===== config.mk =====
export PLATFORM = asap7
export DESIGN_NAME = serial_subtractor
export DESIGN_NICKNAME = d
export VERILOG_FILES = /design/src/rtl/serial_subtractor.sv
export SDC_FILE = /design/constraint.sdc
export NUM_CORES = 1
export LEC_CHECK = 0
export BUFFER_PORTS_ARGS = -buffer_cell BUFx2_ASAP7_75t_R
export CAP_MARGIN = 20
export CORE_UTILIZATION = 30
export CORNER = TC
export CTS_CLUSTER_DIAMETER = 25
export DETAILED_ROUTE_END_ITERATION = 6
export GPL_ROUTABILITY_DRIVEN = 0
export SYNTH_ARGS = -nofsm -noshare
export SYNTH_HDL_FRONTEND = slang
export SYNTH_SLANG_ARGS = --single-unit

===== constraint.sdc =====
# times in ps, capacitances in fF
create_clock -name clk -period 220 [get_ports clk]
set_input_delay 22 -clock clk [delete_from_list [all_inputs] [get_ports clk]]
set_output_delay 22 -clock clk [all_outputs]
set_load 10 [all_outputs]

===== src/rtl/serial_subtractor.sv =====
// Bit-serial WIDTH-bit subtractor (a - b), LSB first, one bit per clock.
// Start/busy/done handshake; result and final borrow held until the next completion.
module serial_subtractor #(
  parameter int unsigned WIDTH = 8
) (
  input  logic             clk,
  input  logic             rst_n,
  input  logic             start,
  input  logic [WIDTH-1:0] a,
  input  logic [WIDTH-1:0] b,
  output logic             busy,
  output logic             done,
  output logic [WIDTH-1:0] diff,
  output logic             borrow_out
);

  localparam int unsigned CntW = (WIDTH > 1) ? $clog2(WIDTH) : 1;
  localparam logic [CntW-1:0] CntLast = CntW'(WIDTH - 1);

  typedef enum logic [1:0] {StIdle, StRun, StDone} state_e;

  state_e           state;
  logic [WIDTH-1:0] sa;
  logic [WIDTH-1:0] sb;
  logic [WIDTH-1:0] sd;
  logic [CntW-1:0]  cnt;
  logic             br;

  logic             bit_x;
  logic             bit_d;
  logic             br_next;

  // Two cascaded half-subtractors: (sa[0] - sb[0]) then (x - br).
  always_comb begin
    bit_x   = sa[0] ^ sb[0];
    bit_d   = bit_x ^ br;
    br_next = (~sa[0] & sb[0]) | (~bit_x & br);
  end

  always_ff @(posedge clk or negedge rst_n) begin
    if (!rst_n) begin
      state      <= StIdle;
      sa         <= '0;
      sb         <= '0;
      sd         <= '0;
      cnt        <= '0;
      br         <= 1'b0;
      busy       <= 1'b0;
      done       <= 1'b0;
      diff       <= '0;
      borrow_out <= 1'b0;
    end else begin
      unique case (state)
        StIdle, StDone: begin
          done <= 1'b0;
          if (start) begin
            sa    <= a;
            sb    <= b;
            br    <= 1'b0;
            cnt   <= '0;
            busy  <= 1'b1;
            state <= StRun;
          end else begin
            state <= StIdle;
          end
        end
        StRun: begin
          sa  <= sa >> 1;
          sb  <= sb >> 1;
          sd  <= {bit_d, sd[WIDTH-1:1]};
          br  <= br_next;
          cnt <= cnt + CntW'(1);
          if (cnt == CntLast) begin
            diff       <= {bit_d, sd[WIDTH-1:1]};
            borrow_out <= br_next;
            done       <= 1'b1;
            busy       <= 1'b0;
            state      <= StDone;
          end
        end
        default: begin
          busy  <= 1'b0;
          done  <= 1'b0;
          state <= StIdle;
        end
      endcase
    end
  end

endmodule

==> results of run 1 <==
[power groups by stage]
stage / sequential [mW] / combinational [mW] / clock (mW)
after floorplan: 0.413 / 0.476 / 0
final: 0.407 / 0.573 / 0.125
after CTS: 0.408 / 0.568 / 0.128
after global placement: 0.415 / 0.556 / 0
after detailed placement: 0.416 / 0.560 / 0
after global routing: 0.412 / 0.601 / 0.133
[state kept, by name (all words and copies together) (netlist names)]
signal	cells
cnt	3
state	2
sd	7
sa	8
borrow_out	1
sb	8
busy	1
diff	8
br	1
[metrics by stage]
stage	total power, mW	instance area, um^2
3_5_place_dp	0.975	32.8
2_1_floorplan	0.888	28.7
3_3_place_gp	0.971	32.8
4_1_cts	1.10	34.8
6_report	1.11	35.2
5_1_grt	1.15	35.2
[final cells by class]
type	count	share of cell area
tie	39	0.0485
clock buffer	7	0.0203
inverter	35	0.0468
clock inverter	1	0.00249
tap	68	0.0564
timing repair buffer	60	0.135
sequential	39	0.420
multi-input combinational	82	0.270
[cell usage after synthesis]
master | instances | share of area
DFFASRHQNx1 | 39 | 0.55
INVx1 | 33 | 0.053
AND3x1 | 22 | 0.071
AO221x1 | 14 | 0.075
AOI21x1 | 14 | 0.060
BUFx2 | 10 | 0.027
AND4x1 | 8 | 0.030
AO21x1 | 5 | 0.016
AO32x1 | 3 | 0.013
BUFx6f | 3 | 0.016
AND2x2 | 2 | 0.0065
AO31x2 | 2 | 0.017
OA21x2 | 2 | 0.0075
OA31x2 | 2 | 0.016
OR3x1 | 2 | 0.0065
FAx1 | 1 | 0.0075
INVx2 | 1 | 0.0022
INVx8 | 1 | 0.0054
NAND2x1 | 1 | 0.0032
NOR2x1 | 1 | 0.0032
NOR3x1 | 1 | 0.0059
OA211x2 | 1 | 0.0043
OR4x2 | 1 | 0.0043
TIEHIx1 | 1 | 0.0016
[worst max-delay path, stage by stage, from the launching register on]
cell,delay [ps]
DFFASRHQNx1,69
OR3x1,38
OR3x1,34
BUFx6f,25
INVx8,9
OA21x2,20
[how the worst min path moves through the flow]
stage	endpoint	depth (start not counted)
floorplan	borrow_out	0
global placement	sb[7]	2
detailed placement	sa[7]	2
CTS	sb[0]	3
global route	state[0]	3
finish	state[0]	3
[what timing repair did]
item / 4_1_cts / 5_1_grt
hold buffers: 16 / 3
setup buffers: 0 / 1
cloned: 0 / 0
endpoints found under the setup margin: 1 / 2
gates resized for setup: 1 / 1
hold endpoints to repair: 40 / 3
[logic make-up after synthesis]
group / share of synthesized area
AND/OR/NAND/NOR: 0.131
other: 0.00162
flip-flops: 0.546
adder cells (fa/ha/maj): 0.00754
buffers and inverters: 0.104
AO/OA/AOI/OAI: 0.210
[layer usage]
metal,vias to the layer above,share of wire,routed length (um)
M7,-,0,0
M6,0,0,0
M5,0,0.055,26
M4,22,0.064,30
M3,84,0.46,217
M2,1027,0.42,197
M1,728,-,-
==> summary.md, run 1 <==
| Metric | Value |
|---|---|
| GRT Util Overall | 0.0449 |
| Path category of the worst min-delay check | primary input to register |
| Via count | 1861 |
| Die width | 11.5 um |
| HP Start | start |
| Fraction of M2 tracks used by global routing | 0.102 |
| Synth warn | 1 |
| Clock Skews | 5.57 ps |
| FF+latch count, synth | 39 |
| Placed instance count | 303 |
| Required @ worst endpoint | 258 ps |
| Die Area | 132 um^2 |
| Total negative slack for setup checks | 0 ps |
| Transition at the pin with the smallest max-transition slack | 173 ps |
| Filler cell count in the final layout | 418 |
| CTS tree | done |
| Clock transition at the registers of the reported paths | 38 ps |
| Beginning of the worst register-to-register path | cnt[2] |
| Critical R2R Capture | borrow_out |
| M3 track demand over resource in global routing | 0.0836 |
| Proportion of power drawn by flip-flops and latches | 0.368 |
| Highest-count cells in the layout ignoring fill and taps | BUFx2, DFFASRHQNx1, TIEHIx1 |
| Per-cell via count in the routed design | 5.62 |
| Most frequent standard cell in the layout excluding fill and tap cells | BUFx2 |
| Number of distinct library cells after synthesis | 24 |
| Combinational share of power | 0.518 |
| Iteration-0 DRC count of the detailed router | 56 |
| Portion of the post-synthesis area used by sequential elements | 0.546 |
| Post-DP HPWL | 329 um |
| Switch Pwr | 467 uW |
| Share of total power in the clock network | 0.113 |
| Maximum number of pins on one net before global-route repair | 40 |
| IO Count | 30 |
| Number of port buffers | 29 |
| Count of H-tree levels built during CTS | 2 |
| Core Footprint | 86.8 um^2 |
| M4 global-route usage | 0.0170 |
| DRC violation count after routing | 0 |
| Bufs on Longest Clock Path | 2 |
| WL/cell | 1.43 um |
| Count of pins over their slew limit | 0 |
| Layout Nets | 282 |
| Final design utilization | 0.405 |
| Core Rows | 34 |
| Total clock buffers created by CTS | 5 |
| Switching share of power | 0.422 |
| Sequential cell area | 14.8 um^2 |
| Total congestion overflow | 0 |
| Kind of start point of the critical path | register |
| Status | finished clean |
| CP Class | register to register |
| Final antenna diode count | 0 |
| Power Internal | 639 uW |
| Avg Synthesized Cell Area | 0.159 um^2 |
| R2R depth | 5 |
| Maximum operating frequency | 4.71 GHz |
| Number of search-and-repair iterations in the first detailed-routing pass | 4 |
| Leakage power | 21.3 nW |
| Final worst-path setup slack | 7.74 ps |
| Number of clock sinks | 39 |
| Die H | 11.5 um |
| Layout cell share with drive strength beyond 1 | 0.308 |
| Worst ir drop on vdd | 7700 uV |
| Wire length of the first global-routing pass | 783 um |
| Insertion delay to the later sink of the worst-skew pair | 53 ps |
| Nature of the critical path endpoint | register |
| Aggregate routed wire length | 472 um |
| Max-capacitance violation count | 0 |
| Non-filler cells, final | 331 |
| Launching element of the worst setup path | cnt[2] |
| Endpoint arrival time on the critical path | 251 ps |
| Initial Util | 0.312 |
| Max-slew headroom | 0.460 |
| Mapped cell area | 27.1 um^2 |
| Number of cells produced by synthesis | 170 |
| Highest fanout seen on the critical path | 9 |
| Area of the multi-input gates | 9.49 um^2 |
| Most crowded layer after global routing | M2 |
| Vias in the first global route | 1733 |
| Ratio of final minimum period to clock period | 0.965 |
| Minimum clock period | 212 ps |
| Final hold violation count | 0 |
| Clock root buffer master | BUFx2 |
| Number of setup violations in the final report | 0 |
| Setup repair after global routing missed its margin | false |
| Final worst hold slack | 4.54 ps |
| Register-to-register setup slack | 8 ps |
| Dpl ws | 5.70 ps |
| Capture point of the critical path | borrow_out |
| Signed area change from the synthesized netlist to the final layout | 29.9% |
| Power per cell area | 31400 nW/um^2 |
| Residual antenna-violating net count after detailed routing | 0 |
Power figures use the tool's default switching activity.
==> inputs of run 2 (changes only) <==
Settings changed: CELL_PAD_IN_SITES_DETAIL_PLACEMENT from default to 1, CELL_PAD_IN_SITES_GLOBAL_PLACEMENT from default to 1, CTS_CLUSTER_SIZE from default to 40, PLACE_DENSITY_LB_ADDON from default to 0.1, SLEW_MARGIN from default to 25.
==> run 2 against run 1 <==
  * Cell count is 0.91% higher
  * Core utilization grew 0.34 points
  * Largest power group unchanged
  * Clock-buffer cell count stayed put
  * Fmax rose by 0.13%
  * Total power is 1.5% higher
  * First-iteration DRC count grew 5.4%
  * Clock power increased by 4%
==> summary.md, run 2 (same netlist as run 1, synthesis figures left out) <==
| Metric | Value |
|---|---|
| Status | finished clean (unchanged) |
| GRT Util Overall | 0.0516 (was 0.0449) |
| Layout Nets | 285 (was 282) |
| Highest-count cells in the layout ignoring fill and taps | BUFx2, DFFASRHQNx1, TIEHIx1 (unchanged) |
| IO Count | 30 (unchanged) |
| Post-DP HPWL | 357 um (was 329 um) |
| Power per cell area | 31600 nW/um^2 (was 31400 nW/um^2) |
| Die H | 11.5 um (unchanged) |
| Number of clock sinks | 39 (unchanged) |
| Dpl ws | 2.36 ps (was 5.70 ps) |
| Count of pins over their slew limit | 0 (unchanged) |
| Clock transition at the registers of the reported paths | 38 ps (about the same) |
| Number of search-and-repair iterations in the first detailed-routing pass | 2 (was 4) |
| Layout cell share with drive strength beyond 1 | 0.320 (was 0.308) |
| Switching share of power | 0.421 (was 0.422) |
| Combinational share of power | 0.521 (was 0.518) |
| Core Footprint | 86.8 um^2 (unchanged) |
| Path category of the worst min-delay check | primary input to register (unchanged) |
| Largest registers ranked by flip-flop count | diff (8), sa (8), sb (8) (unchanged) |
| M4 Wirelength | 32 um (was 30 um) |
| Core Rows | 34 (unchanged) |
| Via count | 1940 (was 1861) |
| Filler cell count in the final layout | 551 (was 418) |
| Launching element of the worst setup path | state[0] (was cnt[2]) |
| Number of setup violations in the final report | 0 (unchanged) |
| Maximum number of pins on one net before global-route repair | 40 (unchanged) |
| WL/cell | 1.58 um (was 1.43 um) |
| Share of total power in the clock network | 0.116 (was 0.113) |
| Proportion of power drawn by flip-flops and latches | 0.363 (was 0.368) |
| Power Internal | 650 uW (was 639 uW) |
| Final antenna diode count | 0 (unchanged) |
| Endpoint arrival time on the critical path | 249 ps (was 251 ps) |
| Length of routed wiring on M2 | 225 um (was 197 um) |
| Most frequent standard cell in the layout excluding fill and tap cells | BUFx2 (unchanged) |
| Beginning of the worst register-to-register path | state[0] (was cnt[2]) |
| Register-to-register setup slack | 8 ps (about the same) |
| Transition at the pin with the smallest max-transition slack | 177 ps (was 173 ps) |
| Die Area | 132 um^2 (unchanged) |
| Clock Skews | 5.82 ps (was 5.57 ps) |
| Final hold violation count | 0 (unchanged) |
| Setup repair after global routing missed its margin | false (unchanged) |
| Leakage power | 21.7 nW (was 21.3 nW) |
| Length of routed M3 wiring | 251 um (was 217 um) |
| Switch Pwr | 472 uW (was 467 uW) |
| CP Class | register to register (unchanged) |
| Critical R2R Capture | cnt[1] (was borrow_out) |
| Clock root buffer master | BUFx2 (unchanged) |
| Aggregate routed wire length | 527 um (was 472 um) |
| Insertion delay to the later sink of the worst-skew pair | 55 ps (was 53 ps) |
| Worst ir drop on vdd | 5810 uV (was 7700 uV) |
| Max-capacitance violation count | 0 (unchanged) |
| Nature of the critical path endpoint | register (unchanged) |
| R2R depth | 4 (was 5) |
| Kind of start point of the critical path | register (unchanged) |
| Minimum clock period | 212 ps (about the same) |
| Cell depth of the worst hold path | 3 (unchanged) |
| Signed area change from the synthesized netlist to the final layout | 31.0% (was 29.9%) |
| Ratio of final minimum period to clock period | 0.964 (was 0.965) |
| Iteration-0 DRC count of the detailed router | 59 (was 56) |
| Final worst-path setup slack | 8.01 ps (was 7.74 ps) |
| Per-cell via count in the routed design | 5.81 (was 5.62) |
| Total negative slack for setup checks | 0 ps (unchanged) |
| Required @ worst endpoint | 257 ps (was 258 ps) |
| Maximum operating frequency | 4.72 GHz (was 4.71 GHz) |
| Capture point of the critical path | cnt[1] (was borrow_out) |
| Highest fanout seen on the critical path | 20 (was 9) |
| Wire length of the first global-routing pass | 894 um (was 783 um) |
| Vias in the first global route | 1880 (was 1733) |
| CTS tree | done (unchanged) |
| Total congestion overflow | 0 (unchanged) |
| Final design utilization | 0.409 (was 0.405) |
| Initial Util | 0.312 (unchanged) |
| Max-slew headroom | 0.446 (was 0.460) |
| Total clock buffers created by CTS | 5 (unchanged) |
| Count of H-tree levels built during CTS | 2 (unchanged) |
| Die width | 11.5 um (unchanged) |
| Residual antenna-violating net count after detailed routing | 0 (unchanged) |
| Number of port buffers | 29 (unchanged) |
| Bufs on Longest Clock Path | 2 (unchanged) |
| DRC violation count after routing | 0 (unchanged) |
-- run 2: cell types whose count changed in the layout (fill, tap and decap cells not counted) --
cell and delta:
INVx3 +1, INVx2 +1, INVx1 -1, BUFx8 -1, BUFx3 +3, INVx4 -1, BUFx10 +1
-- run 2: power by group through the flow --
stage | logic (mW) | clock network [mW] | registers (mW)
after global routing | 0.617 | 0.140 | 0.414
final | 0.584 | 0.130 | 0.407
after CTS | 0.581 | 0.133 | 0.408
after floorplan | 0.476 | 0 | 0.413
after detailed placement | 0.572 | 0 | 0.416
after global placement | 0.570 | 0 | 0.415
-- run 2: worst max-delay path, stage by stage, from the launching register on --
cell	delay, ps
DFFASRHQNx1	79
INVx2	23
BUFx6f	30
AND3x1	33
OA31x2	28
-- run 2: cell type report --
| cell class | instances | area (um^2) | area share |
|---|---|---|---|
| clock buffers | 7 | 0.744 | 0.0210 |
| clock inverters | 1 | 0.0729 | 0.00206 |
| inverters | 35 | 1.66 | 0.0469 |
| multi-input cells | 82 | 9.49 | 0.268 |
| flip-flops and latches | 39 | 14.8 | 0.417 |
| well taps | 68 | 1.98 | 0.0559 |
| tie cells | 39 | 1.71 | 0.0481 |
| repair buffers | 63 | 5.02 | 0.141 |
-- run 2: worst min path at each step --
| stage | from | endpoint | slack, ps |
|---|---|---|---|
| 2_1_floorplan | rst_n | borrow_out | 0.8 |
| 3_3_place_gp | b[7] | sb[7] | 51 |
| 3_5_place_dp | b[7] | sb[7] | 51 |
| 4_1_cts | start | state[0] | 0.8 |
| 5_1_grt | start | state[0] | 0.1 |
| 6_report | start | state[0] | 3 |
-- run 2: repair_timing --
item                                    in CTS  in global routing
endpoints found under the hold margin       37                  1
endpoints found under the setup margin       2                 11
gates resized for setup                      2                  1
hold buffers                                18                  1
setup buffers                                0                  2
-- run 2: per-layer routing --
layer	share of wire	track usage	up-vias
M7	0	0	-
M6	0	0	0
M5	0.034	0.0179	0
M4	0.061	0.0212	19
M3	0.48	0.103	66
M2	0.43	0.111	1121
M1	-	-	734
-- run 2: metrics by stage --
step	instance area [um^2]	std cells	power, mW	hold WS [ps]
detailed placement	33.0	305	0.988	51.4
global placement	33.0	305	0.985	51.4
global route	35.5	334	1.17	0.148
finish	35.5	334	1.12	2.85
floorplan	28.7	208	0.888	0.837
CTS	35.2	331	1.12	0.794
==> inputs of run 3 (changes only) <==
Settings changed: CORE_ASPECT_RATIO from default to 1.1.
==> run 3 against run 2 <==
  * Cell area shrank 0.58%
  * Routed wire length rose by 2.3%
  * Worst hold slack gained 2.4 ps
  * Cell count unchanged
  * Total power decreased by 0.97%
  * Clock-buffer cell count grew 1
  * Core utilization decreased by 0.65 points
  * Largest cell class unchanged
  * Highest routed layer unchanged
==> summary.md, run 3 (same netlist as run 1, synthesis figures left out) <==
| Metric | Value |
|---|---|
| Nature of the critical path endpoint | register (unchanged) |
| Clock Skews | 5.30 ps (was 5.82 ps) |
| GRT Util Overall | 0.0516 (about the same) |
| Power Internal | 641 uW (was 650 uW) |
| Area of the multi-input gates | 9.49 um^2 (unchanged) |
| Number of port buffers | 29 (unchanged) |
| Series of cell instances along the critical path | BUFx6f > OR3x1 > BUFx6f > INVx8 > OA21x2 (was INVx2 > BUFx6f > AND3x1 > OA31x2) |
| IO Count | 30 (unchanged) |
| DRC violation count after routing | 0 (unchanged) |
| Non-filler cells, final | 334 (unchanged) |
| Core Footprint | 87.7 um^2 (was 86.8 um^2) |
| Transition at the pin with the smallest max-transition slack | 172 ps (was 177 ps) |
| Aggregate routed wire length | 539 um (was 527 um) |
| Required @ worst endpoint | 260 ps (was 257 ps) |
| Most prevalent standard cell on the critical path | BUFx6f |
| Kind of start point of the critical path | register (unchanged) |
| Maximum operating frequency | 4.67 GHz (was 4.72 GHz) |
| Number of setup violations in the final report | 0 (unchanged) |
| Dpl ws | 3.23 ps (was 2.36 ps) |
| R2R depth | 5 (was 4) |
| Share of total power in the clock network | 0.113 (was 0.116) |
| Total clock buffers created by CTS | 5 (unchanged) |
| Largest registers ranked by flip-flop count | diff (8), sa (8), sb (8) (unchanged) |
| Highest-count cells in the layout ignoring fill and taps | BUFx2, DFFASRHQNx1, TIEHIx1 (unchanged) |
| Vias in the first global route | 1794 (was 1880) |
| Bufs on Longest Clock Path | 2 (unchanged) |
| Max-capacitance violation count | 0 (unchanged) |
| Placed instance count | 307 (was 305) |
| Clock transition at the registers of the reported paths | 34 ps (was 38 ps) |
| M4 Wirelength | 31 um (was 32 um) |
| Iteration-0 DRC count of the detailed router | 99 (was 59) |
| Signed area change from the synthesized netlist to the final layout | 30.2% (was 31.0%) |
| Minimum clock period | 214 ps (was 212 ps) |
| Path category of the worst min-delay check | primary input to register (unchanged) |
| Maximum number of pins on one net before global-route repair | 40 (unchanged) |
| Via count | 1927 (was 1940) |
| Gate family responsible for the most delay along the worst path | flip-flops (unchanged) |
| Library cell contributing the largest single delay on the critical path | DFFASRHQNx1 (unchanged) |
| Total congestion overflow | 0 (unchanged) |
| Count of pins over their slew limit | 0 (unchanged) |
| Insertion delay to the later sink of the worst-skew pair | 54 ps (was 55 ps) |
| Length of routed M3 wiring | 265 um (was 251 um) |
| Number of clock sinks | 39 (unchanged) |
| Power per cell area | 31500 nW/um^2 (was 31600 nW/um^2) |
| Setup repair after global routing missed its margin | true (was false) |
| WL/cell | 1.61 um (was 1.58 um) |
| Buffer and inverter count on the worst path | 3 (was 2) |
| Endpoint arrival time on the critical path | 254 ps (was 249 ps) |
| Worst ir drop on vdd | 5300 uV (was 5810 uV) |
| Final worst-path setup slack | 6.03 ps (was 8.01 ps) |
| CTS tree | done (unchanged) |
| Pwr Total | 1.11 mW (was 1.12 mW) |
| Length of routed wiring on M2 | 225 um (unchanged) |
| Count of H-tree levels built during CTS | 2 (unchanged) |
| Initial Util | 0.309 (was 0.312) |
| Number of search-and-repair iterations in the first detailed-routing pass | 2 (unchanged) |
| Sequential cell area | 14.8 um^2 (unchanged) |
| Die Area | 132 um^2 (about the same) |
| Die width | 11.1 um (was 11.5 um) |
| Highest fanout seen on the critical path | 19 (was 20) |
| Residual antenna-violating net count after detailed routing | 0 (unchanged) |
| Ratio of final minimum period to clock period | 0.973 (was 0.964) |
| Most frequent standard cell in the layout excluding fill and tap cells | BUFx2 (unchanged) |
| Final worst hold slack | 5.28 ps (was 2.85 ps) |
| Die H | 12.0 um (was 11.5 um) |
| Maximum single-stage delay on the critical path | 77 ps (was 79 ps) |
| Wire length of the first global-routing pass | 857 um (was 894 um) |
| Post-DP HPWL | 365 um (was 357 um) |
| Per-cell via count in the routed design | 5.77 (was 5.81) |
| Switching share of power | 0.423 (was 0.421) |
| Final hold violation count | 0 (unchanged) |
| Status | finished clean (unchanged) |
| CP Class | register to register (unchanged) |
| Leakage power | 21.4 nW (was 21.7 nW) |
| Switch Pwr | 470 uW (was 472 uW) |
| Core Rows | 36 (was 34) |
| Filler cell count in the final layout | 547 (was 551) |
| Combinational share of power | 0.520 (was 0.521) |
| Layout Nets | 281 (was 285) |
| Layout cell share with drive strength beyond 1 | 0.309 (was 0.320) |
| Proportion of power drawn by flip-flops and latches | 0.367 (was 0.363) |
| Final antenna diode count | 0 (unchanged) |
| Clock root buffer master | BUFx2 (unchanged) |
| Number of cells on the critical path | 5 (was 4) |
| Max-slew headroom | 0.463 (was 0.446) |
| Cell depth of the worst hold path | 3 (unchanged) |
[run 3: cell types whose count changed in the layout (fill, tap and decap cells not counted)]
cell and delta:
BUFx10 -1, BUFx2 -1, BUFx3 -2, BUFx4f -1
BUFx6f +1, BUFx8 +1, INVx3 -1
[run 3: final timing paths]
path	startpoint	endpoint	slack, ps
hold reg to reg	diff[3]	diff[3]	56
setup reg to reg	state[0]	borrow_out	6
max in group asynchronous	rst_n	sb[4]	172
min in group asynchronous	rst_n	diff[4]	9
setup / recovery	state[0]	borrow_out	6
hold / removal	b[7]	sb[7]	5
[run 3: layer usage]
| metal | global-route usage | vias up | share of wire |
|---|---|---|---|
| M7 | 0 | - | 0 |
| M6 | 0 | 0 | 0 |
| M5 | 0.0162 | 0 | 0.030 |
| M4 | 0.0194 | 16 | 0.058 |
| M3 | 0.105 | 82 | 0.49 |
| M2 | 0.112 | 1103 | 0.42 |
| M1 | - | 726 | - |
[run 3: tightest hold or removal path, stage by stage]
cell and delay (ps):
BUFx2 15, BUFx2 17, AO32x1 24
[run 3: layout make-up]
cell class / instances / share of cell area
Tap cell: 72 / 0.0596
Clock buffer: 8 / 0.0223
Sequential cell: 39 / 0.419
Multi-Input combinational cell: 82 / 0.269
Tie cell: 39 / 0.0484
Inverter: 35 / 0.0471
Timing Repair Buffer: 59 / 0.134
[run 3: power by group through the flow]
stage | Sequential [mW] | Combinational [mW] | Clock, mW
floorplan | 0.413 | 0.476 | 0
global placement | 0.416 | 0.569 | 0
detailed placement | 0.417 | 0.571 | 0
CTS | 0.408 | 0.582 | 0.128
global route | 0.414 | 0.607 | 0.134
finish | 0.407 | 0.577 | 0.126
[run 3: metrics by stage]
step / instance area [um^2] / setup TNS, ps / util
after global routing: 35.3 / -0.0869 / 0.402
final: 35.3 / 0 / 0.402
after global placement: 33.0 / 0 / 0.376
after CTS: 35.2 / 0 / 0.401
after floorplan: 28.7 / -4.33 / -
after detailed placement: 33.0 / 0 / 0.376
[run 3: repair_timing]
action,CTS,global route
hold buffers,17,1
resized for setup,1,2
setup buffers,1,0
endpoints found under the setup margin,2,3
pin swaps,0,0
hold endpoints to repair,30,1
